==> src/rtl/iz_param_pkg.sv <==
// Shared definitions for the neuron parameter load link.
// Frame layout is common to serializer and loader.
package iz_param_pkg;

  localparam int PARAM_W    = 8;
  localparam int NUM_PARAMS = 4;
  localparam int FRAME_BITS = PARAM_W * NUM_PARAMS;

  typedef enum logic [1:0] {
    IDLE,
    SHIFT,
    WAIT_ACK,
    DONE
  } state_e;

  // Frame order: a occupies the top byte and goes out first, MSB first.
  function automatic logic [FRAME_BITS-1:0] pack_frame(
    input logic [PARAM_W-1:0] a,
    input logic [PARAM_W-1:0] b,
    input logic [PARAM_W-1:0] c,
    input logic [PARAM_W-1:0] d
  );
    return {a, b, c, d};
  endfunction

endpackage

==> src/rtl/iz_bit_timer.sv <==
// Serial bit period divider.
// Emits a one-cycle tick on the last enabled cycle of each bit.
module iz_bit_timer #(
  parameter int CLK_DIV = 1
) (
  input  logic clk,
  input  logic rst_n,
  input  logic en_i,
  input  logic clr_i,
  output logic tick_o
);

  localparam logic [7:0] LAST = 8'(CLK_DIV - 1);

  logic [7:0] div_q, div_d;

  // Divider count: clear wins, otherwise wrap at the bit boundary.
  always_comb begin
    div_d = div_q;
    if (clr_i)
      div_d = '0;
    else if (en_i)
      div_d = (div_q == LAST) ? '0 : div_q + 8'd1;
  end

  // Divider register.
  always_ff @(posedge clk or negedge rst_n) begin
    if (!rst_n) div_q <= '0;
    else        div_q <= div_d;
  end

  assign tick_o = en_i && !clr_i && (div_q == LAST);

endmodule

==> src/rtl/iz_param_serializer.sv <==
// Transmit end of the neuron parameter load link.
// Shifts {a,b,c,d} out MSB first, then waits for params_ready.
module iz_param_serializer
  import iz_param_pkg::*;
#(
  parameter int CLK_DIV     = 1,
  parameter int ACK_TIMEOUT = 64
) (
  input  logic               clk,
  input  logic               reset,
  input  logic               enable,
  input  logic               start,
  input  logic [PARAM_W-1:0] param_a,
  input  logic [PARAM_W-1:0] param_b,
  input  logic [PARAM_W-1:0] param_c,
  input  logic [PARAM_W-1:0] param_d,
  input  logic               params_ready_in,
  output logic               serial_data_out,
  output logic               load_enable_out,
  output logic               busy,
  output logic               done,
  output logic               ack_error
);

  localparam logic [15:0] TO_LAST  = 16'(ACK_TIMEOUT - 1);
  localparam logic [4:0]  BIT_LAST = 5'(FRAME_BITS - 1);

  state_e                  state_q, state_d;
  logic [FRAME_BITS-1:0]   shreg_q, shreg_d;
  logic [4:0]              bit_q, bit_d;
  logic [15:0]             to_q, to_d;
  logic                    err_q, err_d;
  logic                    accept;
  logic                    tick;
  logic                    to_hit;

  assign accept = enable && start && (state_q == IDLE);
  assign to_hit = (to_q == TO_LAST);

  iz_bit_timer #(
    .CLK_DIV(CLK_DIV)
  ) u_timer (
    .clk   (clk),
    .rst_n (reset),
    .en_i  (enable && (state_q == SHIFT)),
    .clr_i (accept),
    .tick_o(tick)
  );

  // State and datapath registers.
  always_ff @(posedge clk or negedge reset) begin
    if (!reset) begin
      state_q <= IDLE;
      shreg_q <= '0;
      bit_q   <= '0;
      to_q    <= '0;
      err_q   <= 1'b0;
    end else begin
      state_q <= state_d;
      shreg_q <= shreg_d;
      bit_q   <= bit_d;
      to_q    <= to_d;
      err_q   <= err_d;
    end
  end

  // Next state; DONE always returns to IDLE so done stays one cycle.
  always_comb begin
    state_d = state_q;
    unique case (state_q)
      IDLE:     if (accept) state_d = SHIFT;
      SHIFT:    if (tick && bit_q == BIT_LAST)
                  state_d = WAIT_ACK;
      WAIT_ACK: if (enable && (params_ready_in || to_hit))
                  state_d = DONE;
      DONE:     state_d = IDLE;
      default:  state_d = IDLE;
    endcase
  end

  // Shift register, bit/timeout counters and sticky error.
  always_comb begin
    shreg_d = shreg_q;
    bit_d   = bit_q;
    to_d    = to_q;
    err_d   = err_q;
    unique case (1'b1)
      accept: begin
        shreg_d = pack_frame(param_a, param_b,
                             param_c, param_d);
        bit_d   = '0;
        err_d   = 1'b0;
      end
      (state_q == SHIFT) && tick: begin
        shreg_d = {shreg_q[FRAME_BITS-2:0], 1'b0};
        if (bit_q == BIT_LAST) to_d  = '0;
        else                   bit_d = bit_q + 5'd1;
      end
      (state_q == WAIT_ACK) && enable
        && !params_ready_in: begin
        if (to_hit) err_d = 1'b1;
        else        to_d  = to_q + 16'd1;
      end
      default: ;
    endcase
  end

  // Moore outputs decoded from the registered state.
  always_comb begin
    serial_data_out = (state_q == SHIFT) && shreg_q[FRAME_BITS-1];
    load_enable_out = (state_q == SHIFT);
    busy            = (state_q != IDLE);
    done            = (state_q == DONE);
    ack_error       = err_q;
  end

endmodule

==> config.mk <==
export PLATFORM = ihp-sg13g2
export DESIGN_NAME = iz_param_serializer
export DESIGN_NICKNAME = d
export VERILOG_FILES = /design/src/rtl/iz_param_pkg.sv /design/src/rtl/iz_bit_timer.sv /design/src/rtl/iz_param_serializer.sv
export SDC_FILE = /design/constraint.sdc
export NUM_CORES = 1
export LEC_CHECK = 0
export ABC_AREA = 1
export BUFFER_PORTS_ARGS = -buffer_cell sg13g2_buf_2
export CAP_MARGIN = 10
export CORE_ASPECT_RATIO = 1.75
export CORE_MARGIN = 20
export CORE_UTILIZATION = 45
export CTS_CLUSTER_SIZE = 5
export DETAILED_ROUTE_END_ITERATION = 16
export PLACE_DENSITY_LB_ADDON = 0.25
export SYNTH_ARGS = -nofsm -noshare
export SYNTH_HDL_FRONTEND = slang
export SYNTH_SLANG_ARGS = --single-unit
==> constraint.sdc <==
create_clock -name clk -period 1.8 [get_ports clk]
set_input_delay 0.36 -clock clk [delete_from_list [all_inputs] [get_ports clk]]
set_output_delay 0.36 -clock clk [all_outputs]
set_load 0.01 [all_outputs]
Yosys cells after proc, flatten, opt, wreduce, memory -nomap -nowiden
Index checks and enable logic that the tools add are counted.
- logic and storage cells: 61
- output and inout bits: 5
- bits in latches: 0
- memories kept: 0
- register bits: 64
- input bits: 37
- RAM bits: 0
- memory bits (read-only): 0
- reductions and logical operators: 25
- div/mod/pow operators: 0
- equal/unequal tests: 12
- bitwise gates (word level): 0
- add/subtract/negate cells: 3
- mux-type cells: 15
- multiply operators: 0
- shift-type cells: 0
- magnitude comparators: 0
- operator list (operator ; count):
    $pmux 32 s2 ; 1
    $mux 16 ; 2
    $pmux 16 s2 ; 1
    $mux 8 ; 3
    $add 16x1->16 const B ; 1
    $eq 16x6->1 const B ; 1
    $logic_and 1x1->1 ; 11
    $ne 2x2->1 const B ; 5
    $pmux 5 s2 ; 1
    $reduce_bool 2->1 ; 5
    $add 8x1->8 const B ; 1
    $logic_not 8->1 ; 1
    $pmux 2 s4 ; 1
    $mux 2 ; 3
    $reduce_and 3->1 ; 2
    $add 5x1->5 const B ; 1
    $eq 5x5->1 const B ; 1
    $mux 5 ; 1
    $eq 2x2->1 const B ; 2
    $ne 2x1->1 const B ; 2
    $reduce_and 2->1 ; 2
    $eq 2x1->1 const B ; 1
    $logic_not 1->1 ; 2
    $logic_not 2->1 ; 1
    other kinds (3) ; 3

Depth between registers and ports, before layout
Gate-level depths: netlist (run 1).
- depth after elaboration: 8
- gate-level depth with buffers: 12
- gate-level depth less buffers: 11

By module
Synthesis (run 1) repeated with hierarchy kept, for this count alone.
- cell total of the unflattened synthesis: 326
- area, all modules: 5340.4 um2
- by module, submodules not included (module ; sequential area each (um2) ; cells each ; times used ; area each (um2)):
    iz_param_serializer ; 2743.4 ; 274 ; 1 ; 4578.4
    iz_bit_timer ; 391.9 ; 52 ; 1 ; 762.0

Worst setup path before layout (run 1)
Ideal clock, no wire load.
- kind: in2reg
- start point: input port enable
- end point: register to_q[2]
- buffers on the path: 0
- data required time: 1.677 ns
- setup slack: 0.542 ns
- setup time: 0.123 ns
- arrival: 1.135 ns
- cell stages on the path: 6
- path through: inv_1 > nor3_1 > nand2_1 > nand2_2 > nand3_1 > a21oi_1
- cells in the longest elaborated chain, start to end: 8
- elaborated cells between the ends (all ways): 14
- those cells by class: eq/ne: 2; mux: 1; reduce/logical: 11
- RTL lines (item ; line ; text):
    start, declared ; iz_param_serializer.sv:11 ; input logic enable,
    $logic_and 1x1->1 (2 in a row) ; iz_param_serializer.sv:37 ; assign accept = enable && start && (state_q == IDLE);
    $logic_not 1->1 ; iz_bit_timer.sv:32 ; assign tick_o = en_i && !clr_i && (div_q == LAST);
    $logic_and 1x1->1 (2 in a row) ; iz_bit_timer.sv:32 ;
    $logic_and 1x1->1 ; iz_param_serializer.sv:94 ; (state_q == SHIFT) && tick: begin
    $ne 2x2->1 (no source line) / $reduce_bool 2->1 (equally long branches) ; -- ;
    $reduce_and 3->1 (no source line) ; -- ;
    end signal, assigned ; iz_param_serializer.sv:62 ; to_q <= to_d;
    end, declared ; iz_param_serializer.sv:31 ; logic [15:0] to_q, to_d;
Parallel ways exist; a longest one is shown, timed or not.
A chain may end at the register's enable or synchronous reset.

Worst setup path in the final report (run 1)
- start point: register to_q[0]
- end point: register to_q[15]
- cells in the longest elaborated chain, start to end: 3
- elaborated cells between the ends (all ways): 6
- those cells by class: add/sub: 1; eq/ne: 2; mux: 2; reduce/logical: 1
- RTL lines (item ; line):
    $add 16x1->16 / $eq 16x6->1 (equally long branches) ; iz_param_serializer.sv:102, iz_param_serializer.sv:38
    $mux 16 / $ne 2x2->1 (equally long branches) ; --
    $pmux 16 s2 / $reduce_and 3->1 (equally long branches) ; --
Parallel ways exist; a longest one is shown, timed or not. The select of a mux whose other input is x is not followed.

==> impl_metrics.env, run 1 <==
export IMPL_status="finished with violations"
export IMPL_violations="max-fanout violations"
export IMPL_tightest_slew_ns=0.3164
export IMPL_netlist_area_um2=5565
export IMPL_required_ns=1.98
export IMPL_placementRows=38
export IMPL_place_gp_congestion=0.5168
export IMPL_hold_class="in2reg"
export IMPL_timing_rr_end="to_q[15]$_DFFE_PN0P_"
export IMPL_placed_area_um2=6035
export IMPL_synth_seq_cells=64
export IMPL_area_growth_pct=21.91
export IMPL_syn_avg_cell_area_um2=15.33
export IMPL_grt_pass1_vias=2594
export IMPL_htree_levels=4
export IMPL_setup_viol=0
export IMPL_gr_usage_all_layers=0.06327
export IMPL_r2r_cells=10
export IMPL_chipHeight_um=187.1
export IMPL_syn_inst=363
export IMPL_via_count=2552
export IMPL_cts_resized=0
export IMPL_hold_depth=3
export IMPL_p_switching_mw=1.084
export IMPL_port_buffers=41
export IMPL_crit_path_max_fanout=5
export IMPL_cts_made_buffers=17
export IMPL_fin_crit_ns=1.493
export IMPL_via_per_inst=5.800
export IMPL_fin_nets=479
export IMPL_cts_setup_buffers=0
export IMPL_wl_per_cell_um=22.25
export IMPL_fanout_violations=1
export IMPL_cts_hold_buf=0
export IMPL_final_hold_violation_count=0
export IMPL_n_antenna_cell=0
export IMPL_whs_ns=0.2607
export IMPL_cts_buffer_depth=2
export IMPL_syn_nets=400
export IMPL_drive_gt1_frac=0.1500
export IMPL_fin_tns_setup_ns=0
export IMPL_final_cell_area_um2=6784
export IMPL_power_mw=5.349
export IMPL_period_share=0.8293
export IMPL_clk_latency_ns=0.29
export IMPL_cp_arrival_ns=1.67
export IMPL_core_area_um2=12000
export IMPL_die_area_um2=23210
export IMPL_drc_errors=0
export IMPL_fin_skew_ns=0.005844
export IMPL_path_class="reg2reg"
export IMPL_worstSetupEndpointType="flip-flop"
export IMPL_cap_violations=0
export IMPL_maxSlewViolCount=0
export IMPL_taps=0
export IMPL_combPwrFrac=0.131
export IMPL_cts_tree="built"
export IMPL_sequentialPowerShare=0.531
export IMPL_p_int_mw=4.264
export IMPL_wirelength_mm=9.788
export IMPL_slew_headroom=0.8738
export IMPL_cts_root_buffer="buf_8"
export IMPL_clock_sinks=64
export IMPL_grt_overflow_total=0
export IMPL_pwr_share_clk=0.338
export IMPL_rrSetupSlack_ns=0.31
export IMPL_ys_warn_count=1
export IMPL_grt_setup_unrepaired="no"
export IMPL_synth_seq_area_share=0.5635
export IMPL_synth_cell_types=25
export IMPL_dr_pass1_iters=4
export IMPL_r2r_start="to_q[0]$_DFFE_PN0P_"
export IMPL_io_pins=42
export IMPL_p_leak_nw=370.1
export IMPL_timing_fmax_mhz=669.9
export IMPL_power_density_nw_per_um2=788.5
export IMPL_grt_first_pass_wirelength_mm=16.14
export IMPL_dp_hpwl_mm=7.548
export IMPL_drt_iter0_markers=139
export IMPL_grt_max_degree=17
export IMPL_worstSetupStartpoint="to_q[0]$_DFFE_PN0P_"
export IMPL_startpoint_type="flip-flop"
export IMPL_hold_start="param_b[2]"
export IMPL_p_sw_frac=0.2027
export IMPL_path_clk_slew_ns=0.03
export IMPL_irDropWorstVdd_uv=10850
export IMPL_start_util=0.4639
export IMPL_ant_nets=0
export IMPL_fp_dieW_um=124.1
export IMPL_whs_endpoint="shreg_q[18]$_DFFE_PN0P_"
export IMPL_antenna_found_initial=0
## final cells by class
class                           count  area, um2
Clock buffer                       17      749.3
Fill cell                         660       5213
Inverter                           47      257.6
Multi-Input combinational cell    239       2036
Sequential cell                    64       3135
Timing Repair Buffer               73      606.0
## through the flow
step / utilization / cells / worst slack, ns
floorplan: - / 363 / 0.5417
global route: 0.5655 / 440 / 0.1422
detailed placement: 0.5030 / 423 / 0.2421
CTS: 0.5655 / 440 / 0.3036
finish: 0.5655 / 440 / 0.3073
global placement: 0.5030 / 423 / 0.2796
## metal layers
metal,vias to the layer above,wire [um],track usage
Metal1,1397,-,-
Metal2,1120,5535,0.1699
Metal3,35,4148,0.09405
Metal4,0,104,0
Metal5,-,0,0
## state kept, by name, summed over array words and instances (netlist names)
name           cells
bit_q              5
ack_error          1
state_q            2
shreg_q           32
to_q              16
u_timer.div_q      8
## layout by cell type, fill, tap and decap left out, drive strengths merged, types with 2 or more instances in the layout
cell type  synthesis  final
a21oi              7      7
a22oi             12     12
buf               13     90
dfrbpq            64     64
inv               47     47
nand2             97     97
nand3             40     40
nand4              5      5
nor2              25     25
nor2b              3      3
nor3               9      9
nor4               3      3
o21ai             32     32
xor2               2      2
## power by group through the flow
| stage | clock [mW] | sequential [mW] | combinational [mW] |
|---|---|---|---|
| CTS | 1.84 | 2.84 | 0.710 |
| detailed placement | 0 | 2.86 | 0.701 |
| global route | 1.90 | 2.89 | 0.815 |
| finish | 1.81 | 2.84 | 0.699 |
| global placement | 0 | 2.85 | 0.679 |
| floorplan | 0 | 2.80 | 0.498 |
## worst max-delay path by stage
stage,end,slack (ns),cells past startpoint
global route,to_q[6]$_DFFE_PN0P_,0.14,11
floorplan,to_q[2]$_DFFE_PN0P_,0.54,6
detailed placement,to_q[6]$_DFFE_PN0P_,0.24,10
global placement,to_q[6]$_DFFE_PN0P_,0.28,10
CTS,to_q[15]$_DFFE_PN0P_,0.30,10
finish,to_q[15]$_DFFE_PN0P_,0.31,10
## logic make-up (layout without fill, tap and decap cells)
logic type / Yosys count / after routing / synth area share
XOR/XNOR: 3 / 3 / 0.007826
buffers and inverters: 60 / 137 / 0.07076
AO/OA/AOI/OAI: 52 / 52 / 0.08926
AND/OR/NAND/NOR: 184 / 184 / 0.2687
flip-flops: 64 / 64 / 0.5635
## Yosys cell counts, drive strengths merged
library cell / instances / share of area
a21o: 1 / 0.0023
a21oi: 7 / 0.011
a22oi: 12 / 0.023
buf: 13 / 0.024
dfrbpq: 64 / 0.56
inv: 47 / 0.046
nand2: 97 / 0.13
nand2b: 1 / 0.0016
nand3: 40 / 0.065
nand3b: 1 / 0.0023
nand4: 5 / 0.0098
nor2: 25 / 0.034
nor2b: 3 / 0.0049
nor3: 9 / 0.017
nor4: 3 / 0.0059
o21ai: 32 / 0.052
xnor2: 1 / 0.0026
xor2: 2 / 0.0052
## worst max-delay path: stages, from the launching register on
cell and delay (ns):
dfrbpq_1 0.23, nand3_1 0.19, nor2_2 0.10, buf_1 0.13, nand4_1 0.22, nor3_2 0.17
nand3_1 0.15, nand2_1 0.06, nand2_1 0.05, nand2_1 0.04, nand2_1 0.04
Note: power is estimated with default switching activity, not from simulation.
==> inputs of run 2 (changes only) <==
--- a/config.mk
+++ b/config.mk
@@ -5,7 +5,7 @@
 export SDC_FILE = /design/constraint.sdc
 export NUM_CORES = 1
 export LEC_CHECK = 0
-export ABC_AREA = 1
+export ABC_AREA = 0
 export BUFFER_PORTS_ARGS = -buffer_cell sg13g2_buf_2
 export CAP_MARGIN = 10
 export CORE_ASPECT_RATIO = 1.75
==> constraint.sdc (replaced) <==
create_clock -name clk -period 1.53 [get_ports clk]
set_input_delay 0.306 -clock clk [delete_from_list [all_inputs] [get_ports clk]]
set_output_delay 0.306 -clock clk [all_outputs]
set_load 0.01 [all_outputs]
==> impl_metrics.env, run 2 <==
export IMPL_largest_register_ffs=32
export IMPL_fin_util=0.5588
export IMPL_via_per_inst=6.444
export IMPL_ant_nets=0
export IMPL_core_area_um2=12740
export IMPL_place_gp_congestion=0.4751
export IMPL_status="finished with violations"
export IMPL_synth_seq_cells=64
export IMPL_wl_metal4_um=373
export IMPL_multiInputGateArea_um2=2244
export IMPL_port_buffers=41
export IMPL_path_class="reg2reg"
export IMPL_wl_metal3_mm=4.127
export IMPL_fanout_violations=1
export IMPL_final_hold_violation_count=0
export IMPL_clock_sinks=64
export IMPL_pwr_share_clk=0.363
export IMPL_fin_ws_ns=0.2619
export IMPL_cts_made_buffers=17
export IMPL_critPathCapture="shreg_q[21]$_DFFE_PN0P_"
export IMPL_syn_nets=385
export IMPL_synth_ff_type="dfrbpq_1"
export IMPL_fin_nets=471
export IMPL_synth_xor_area_share=0.01961
export IMPL_synth_cell_types=29
export IMPL_taps=0
export IMPL_combPwrFrac=0.101
export IMPL_startpoint_type="flip-flop"
export IMPL_crit_path_max_fanout=8
export IMPL_fin_tns_setup_ns=0
export IMPL_worstSetupEndpointType="flip-flop"
export IMPL_path_clk_slew_ns=0.03
export IMPL_synth_comb_area_leader="simple AND/OR/NAND/NOR gates"
export IMPL_fin_skew_ns=0.006568
export IMPL_tightest_slew_ns=0.2944
export IMPL_gr_usage_all_layers=0.06541
export IMPL_max_flop_register="shreg_q"
export IMPL_drive_gt1_frac=0.1597
export IMPL_wl_per_cell_um=25.31
export IMPL_setup_viol=0
export IMPL_dp_hpwl_mm=8.553
export IMPL_synth_top_area_cell="dfrbpq_1"
export IMPL_synth_simple_area_share=0.1698
export IMPL_start_util=0.4650
export IMPL_dr_pass1_iters=4
export IMPL_layout_commonest_cell="dfrbpq_1"
export IMPL_ys_warn_count=1
export IMPL_maxSlewViolCount=0
export IMPL_r2r_start="u_timer.div_q[1]$_DFFE_PN0P_"
export IMPL_cts_root_buffer="buf_8"
export IMPL_synth_compound_area_frac=0.1650
export IMPL_antenna_found_initial=0
export IMPL_drt_iter0_markers=192
export IMPL_violations="max-fanout violations"
export IMPL_power_density_nw_per_um2=826.9
export IMPL_fill_cells=706
export IMPL_syn_avg_cell_area_um2=17.02
export IMPL_n_antenna_cell=0
export IMPL_chipHeight_um=191.8
export IMPL_synthTopCellsByArea="dfrbpq_1, o21ai_1, a22oi_1, inv_1, a21oi_1"
export IMPL_placementRows=39
export IMPL_fin_crit_ns=1.268
export IMPL_timing_rr_end="shreg_q[21]$_DFFE_PN0P_"
export IMPL_clk_latency_ns=0.29
export IMPL_grt_overflow_total=0
export IMPL_synth_top_area_share=0.5295
export IMPL_hold_class="in2reg"
export IMPL_cts_hold_buf=0
export IMPL_via_count=2784
export IMPL_rrSetupSlack_ns=0.26
export IMPL_final_cell_mix="dfrbpq_1, inv_1, buf_2"
export IMPL_cts_tree="built"
export IMPL_p_leak_nw=393.2
export IMPL_drt_metal2_wl_mm=6.431
export IMPL_cts_resized=0
export IMPL_yosysMostFrequentCell="dfrbpq_1"
export IMPL_top_regs="shreg_q: 32 flops, to_q: 16 flops, u_timer.div_q: 8 flops"
export IMPL_grt_pass1_vias=2761
export IMPL_r2r_cells=5
export IMPL_netlist_area_um2=5922
export IMPL_cts_buffer_depth=2
export IMPL_cts_setup_buffers=0
export IMPL_slew_headroom=0.8826
export IMPL_worstSetupStartpoint="u_timer.div_q[1]$_DFFE_PN0P_"
export IMPL_grt_setup_unrepaired="no"
export IMPL_grt_max_degree=17
export IMPL_die_area_um2=24300
export IMPL_cap_violations=0
export IMPL_sequentialPowerShare=0.537
export IMPL_p_sw_frac=0.1881
export IMPL_required_ns=1.70
export IMPL_wirelength_mm=10.93
export IMPL_grt_first_pass_wirelength_mm=17.30
export IMPL_seq_area_um2=3135
export IMPL_drc_errors=0
export IMPL_fp_dieW_um=126.7
export IMPL_ys_top_cells_by_count="dfrbpq_1, inv_1, o21ai_1"
export IMPL_topRoutingLayerUsed="Metal4"
export IMPL_cp_arrival_ns=1.43
export IMPL_timing_fmax_mhz=788.6
export IMPL_p_switching_mw=1.107
export IMPL_pre_cts_slack_ns=0.1539
export IMPL_area_growth_pct=20.19
export IMPL_htree_levels=4
export IMPL_period_share=0.8289
export IMPL_synth_seq_area_share=0.5295
export IMPL_syn_inst=348
export IMPL_io_pins=42
export IMPL_muxShareOfSynthArea=0.02451
export IMPL_irDropWorstVdd_uv=6825
export IMPL_p_int_mw=4.778
## run 2: changes by cell type in the layout (fill, tap and decap cells not counted), sizes merged, moves of 5 or more
cell / previous run / this run
buf: 90 / 103
nor4: 3 / 11
a21oi: 7 / 22
and2: 0 / 7
nor2: 25 / 14
or3: 0 / 5
nand3b: 1 / 6
nand2: 97 / 9
or4: 0 / 5
a22oi: 12 / 32
o21ai: 32 / 46
nand3: 40 / 14
mux2: 0 / 8
## run 2: worst max-delay path: stages (launching register included)
cell and delay, ns:
dfrbpq_1 0.21, or4_1 0.26, or3_1 0.20, nand2_1 0.18
buf_1 0.20, o21ai_1 0.09
## run 2: cell families (layout without fill, tap and decap cells)
group	count (synthesis)	after routing
mux	8	8
compound gates	101	101
buf+inv	67	151
xor+xnor	8	8
flops	64	64
simple gates	100	100
## run 2: per-layer routing
| metal | global-route usage | vias up |
|---|---|---|
| Metal5 | 0 | - |
| Metal4 | 0.001361 | 0 |
| Metal3 | 0.08431 | 70 |
| Metal2 | 0.1893 | 1254 |
| Metal1 | - | 1460 |
## run 2: cell type report
type,instances,area share
inverters,48,0.03696
repair buffers,86,0.1020
multi-input cells,217,0.3153
clock buffers,17,0.1053
flip-flops and latches,64,0.4405
## run 2: worst min-delay path by stage
stage | startpoint | slack, ns | cells past startpoint | end
2_1_floorplan | shreg_q[0]$_DFFE_PN0P_ | 0.27 | 2 | shreg_q[0]$_DFFE_PN0P_
3_3_place_gp | shreg_q[0]$_DFFE_PN0P_ | 0.28 | 2 | shreg_q[0]$_DFFE_PN0P_
3_5_place_dp | ack_error$_DFFE_PN0P_ | 0.29 | 2 | ack_error$_DFFE_PN0P_
4_1_cts | param_d[0] | 0.20 | 3 | shreg_q[0]$_DFFE_PN0P_
5_1_grt | param_c[3] | 0.20 | 3 | shreg_q[11]$_DFFE_PN0P_
6_report | param_d[0] | 0.21 | 3 | shreg_q[0]$_DFFE_PN0P_
## run 2: through the flow
step / power (mW) / cells / cell area [um2] / hold WS (ns)
after global placement: 3.727 / 415 / 6369 / 0.2811
final: 5.886 / 432 / 7118 / 0.2095
after floorplan: 3.540 / 348 / 5922 / 0.2672
after global routing: 6.109 / 432 / 7118 / 0.1996
after detailed placement: 3.765 / 415 / 6369 / 0.2872
after CTS: 5.922 / 432 / 7118 / 0.2003
## run 2: power groups by stage
stage	sequential (mW)	clock [mW]	combinational, mW
floorplan	3.10	0	0.444
global placement	3.17	0	0.562
detailed placement	3.18	0	0.584
CTS	3.16	2.16	0.594
global route	3.19	2.23	0.680
finish	3.16	2.13	0.592
==> inputs of run 3 (changes only) <==
--- a/config.mk
+++ b/config.mk
@@ -5,7 +5,7 @@
 export SDC_FILE = /design/constraint.sdc
 export NUM_CORES = 1
 export LEC_CHECK = 0
-export ABC_AREA = 0
+export ABC_AREA = 1
 export BUFFER_PORTS_ARGS = -buffer_cell sg13g2_buf_2
 export CAP_MARGIN = 10
 export CORE_ASPECT_RATIO = 1.75
==> constraint.sdc (replaced) <==
create_clock -name clk -period 1.1 [get_ports clk]
set_input_delay 0.22 -clock clk [delete_from_list [all_inputs] [get_ports clk]]
set_output_delay 0.22 -clock clk [all_outputs]
set_load 0.01 [all_outputs]
==> impl_metrics.env, run 3 (synthesis results as in run 1) <==
export IMPL_violations="max-fanout violations, negative setup slack"
export IMPL_fin_nets=552
export IMPL_hold_depth=3
export IMPL_cts_made_buffers=17
export IMPL_top_regs="shreg_q: 32 flops, to_q: 16 flops, u_timer.div_q: 8 flops"
export IMPL_fill_cells=612
export IMPL_taps=0
export IMPL_placementRows=38
export IMPL_r2r_cells=10
export IMPL_n_antenna_cell=0
export IMPL_rrSetupSlack_ns=-0.06
export IMPL_required_ns=1.27
export IMPL_cts_hold_buf=0
export IMPL_timing_fmax_mhz=864.0
export IMPL_p_leak_nw=318.0
export IMPL_cp_arrival_ns=1.33
export IMPL_timing_rr_end="to_q[6]$_DFFE_PN0P_"
export IMPL_port_buffers=41
export IMPL_fanout_violations=1
export IMPL_power_density_nw_per_um2=1211
export IMPL_path_clk_slew_ns=0.03
export IMPL_final_hold_violation_count=0
export IMPL_cap_violations=0
export IMPL_clk_latency_ns=0.30
export IMPL_chipHeight_um=187.1
export IMPL_maxSlewViolCount=0
export IMPL_topRoutingLayerUsed="Metal4"
export IMPL_via_count=2906
export IMPL_area_growth_pct=40.66
export IMPL_crit_chain="inv_2, buf_1, buf_1, nand2_1, nor3_2, nand2_1, nand2_2, buf_1, nand4_1, o21ai_1"
export IMPL_dr_pass1_iters=4
export IMPL_final_cell_mix="buf_1, nand2_1, dfrbpq_1"
export IMPL_setup_viol=17
export IMPL_crit_path_max_fanout=7
export IMPL_largest_register_ffs=32
export IMPL_fin_crit_ns=1.157
export IMPL_placed_area_um2=6613
export IMPL_drc_errors=0
export IMPL_path_class="reg2reg"
export IMPL_via_per_inst=5.504
export IMPL_hold_class="in2reg"
export IMPL_r2r_start="state_q[0]$_DFFE_PN0P_"
export IMPL_irDropWorstVdd_uv=22680
export IMPL_start_util=0.4639
export IMPL_fin_skew_ns=0.01126
export IMPL_power_mw=9.475
export IMPL_drt_iter0_markers=148
export IMPL_whs_endpoint="shreg_q[2]$_DFFE_PN0P_"
export IMPL_grt_first_pass_wirelength_mm=17.61
export IMPL_dp_hpwl_mm=7.999
export IMPL_grt_max_degree=17
export IMPL_cts_buffer_depth=2
export IMPL_gr_usage_all_layers=0.06882
export IMPL_pre_cts_slack_ns=-0.1060
export IMPL_tightest_slew_ns=0.2403
export IMPL_htree_levels=4
export IMPL_fin_ws_ns=-0.05746
export IMPL_worstSetupEndpointType="flip-flop"
export IMPL_status="finished with violations"
export IMPL_place_gp_congestion=0.5368
export IMPL_period_share=1.052
export IMPL_clock_sinks=64
export IMPL_fp_dieW_um=124.1
export IMPL_cts_root_buffer="buf_8"
export IMPL_crit_path_top_delay_cell="dfrbpq_2"
export IMPL_core_area_um2=12000
export IMPL_antenna_found_initial=0
export IMPL_drt_metal2_wl_mm=6.234
export IMPL_path_common_cell="buf_1"
export IMPL_io_pins=42
export IMPL_hold_start="param_d[2]"
export IMPL_max_flop_register="shreg_q"
export IMPL_wirelength_mm=10.91
export IMPL_wl_metal3_mm=4.438
export IMPL_slew_headroom=0.9042
export IMPL_grt_setup_unrepaired="yes"
export IMPL_cp_slowest_stage_delay_ns=0.18
export IMPL_ant_nets=0
export IMPL_grt_pass1_vias=2894
export IMPL_startpoint_type="flip-flop"
export IMPL_wl_per_cell_um=20.66
export IMPL_final_cell_area_um2=7827
export IMPL_wl_metal4_um=237
export IMPL_layout_commonest_cell="buf_1"
export IMPL_cts_tree="built"
export IMPL_grt_overflow_total=0
export IMPL_drive_gt1_frac=0.2443
export IMPL_die_area_um2=23210
[run 3: worst max-delay path by stage]
| stage | cells after the start | slack (ns) | endpoint | startpoint |
|---|---|---|---|---|
| 5_1_grt | 10 | -0.16 | to_q[6]$_DFFE_PN0P_ | u_timer.div_q[2]$_DFFE_PN0P_ |
| 2_1_floorplan | 9 | -0.07 | to_q[15]$_DFFE_PN0P_ | to_q[1]$_DFFE_PN0P_ |
| 4_1_cts | 9 | -0.07 | to_q[14]$_DFFE_PN0P_ | to_q[3]$_DFFE_PN0P_ |
| 6_report | 10 | -0.06 | to_q[6]$_DFFE_PN0P_ | state_q[0]$_DFFE_PN0P_ |
| 3_5_place_dp | 8 | -0.11 | u_timer.div_q[7]$_DFFE_PN0P_ | enable |
| 3_3_place_gp | 8 | -0.07 | u_timer.div_q[7]$_DFFE_PN0P_ | enable |
[run 3: where the power goes]
part	total [mW]	internal, mW	switching, mW
logic	1.68	0.804	0.874
clock network	3.18	2.32	0.856
registers	4.62	4.33	0.283
total	9.48	7.46	2.01
[run 3: layer usage]
layer	GRT usage	vias up
Metal1	-	1556
Metal5	0	-
Metal3	0.1006	61
Metal2	0.1871	1289
Metal4	0	0
[run 3: area by class of cell]
type	count	area [um2]	area share
multi-input cells	239	2161	0.2761
repair buffers	146	1397	0.1785
flip-flops and latches	64	3144	0.4017
clock buffers	32	858.2	0.1096
inverters	47	266.7	0.03408
[run 3: worst max-delay path, delay by kind of cell, from the launching register on]
kind	cells	cell delay (ns)
simple gates	5	0.49
buf+inv	4	0.30
flops	1	0.18
compound gates	1	0.05
[run 3: timing repair]
action / CTS / global route
resized for setup: 14 / 40
pin swaps: 16 / 11
setup endpoints to repair: 50 / 63
setup buffers: 10 / 8
[run 3: stage by stage]
step                TNS, ns  hold WS (ns)  std cells    util
detailed placement   -1.308        0.2913        481  0.5513
global route         -3.925       0.09148        528  0.6525
global placement    -0.5589        0.2760        481  0.5513
CTS                 -0.4651        0.1010        522  0.6325
finish              -0.3624        0.1176        528  0.6525
floorplan           -0.6445        0.2619        363       -
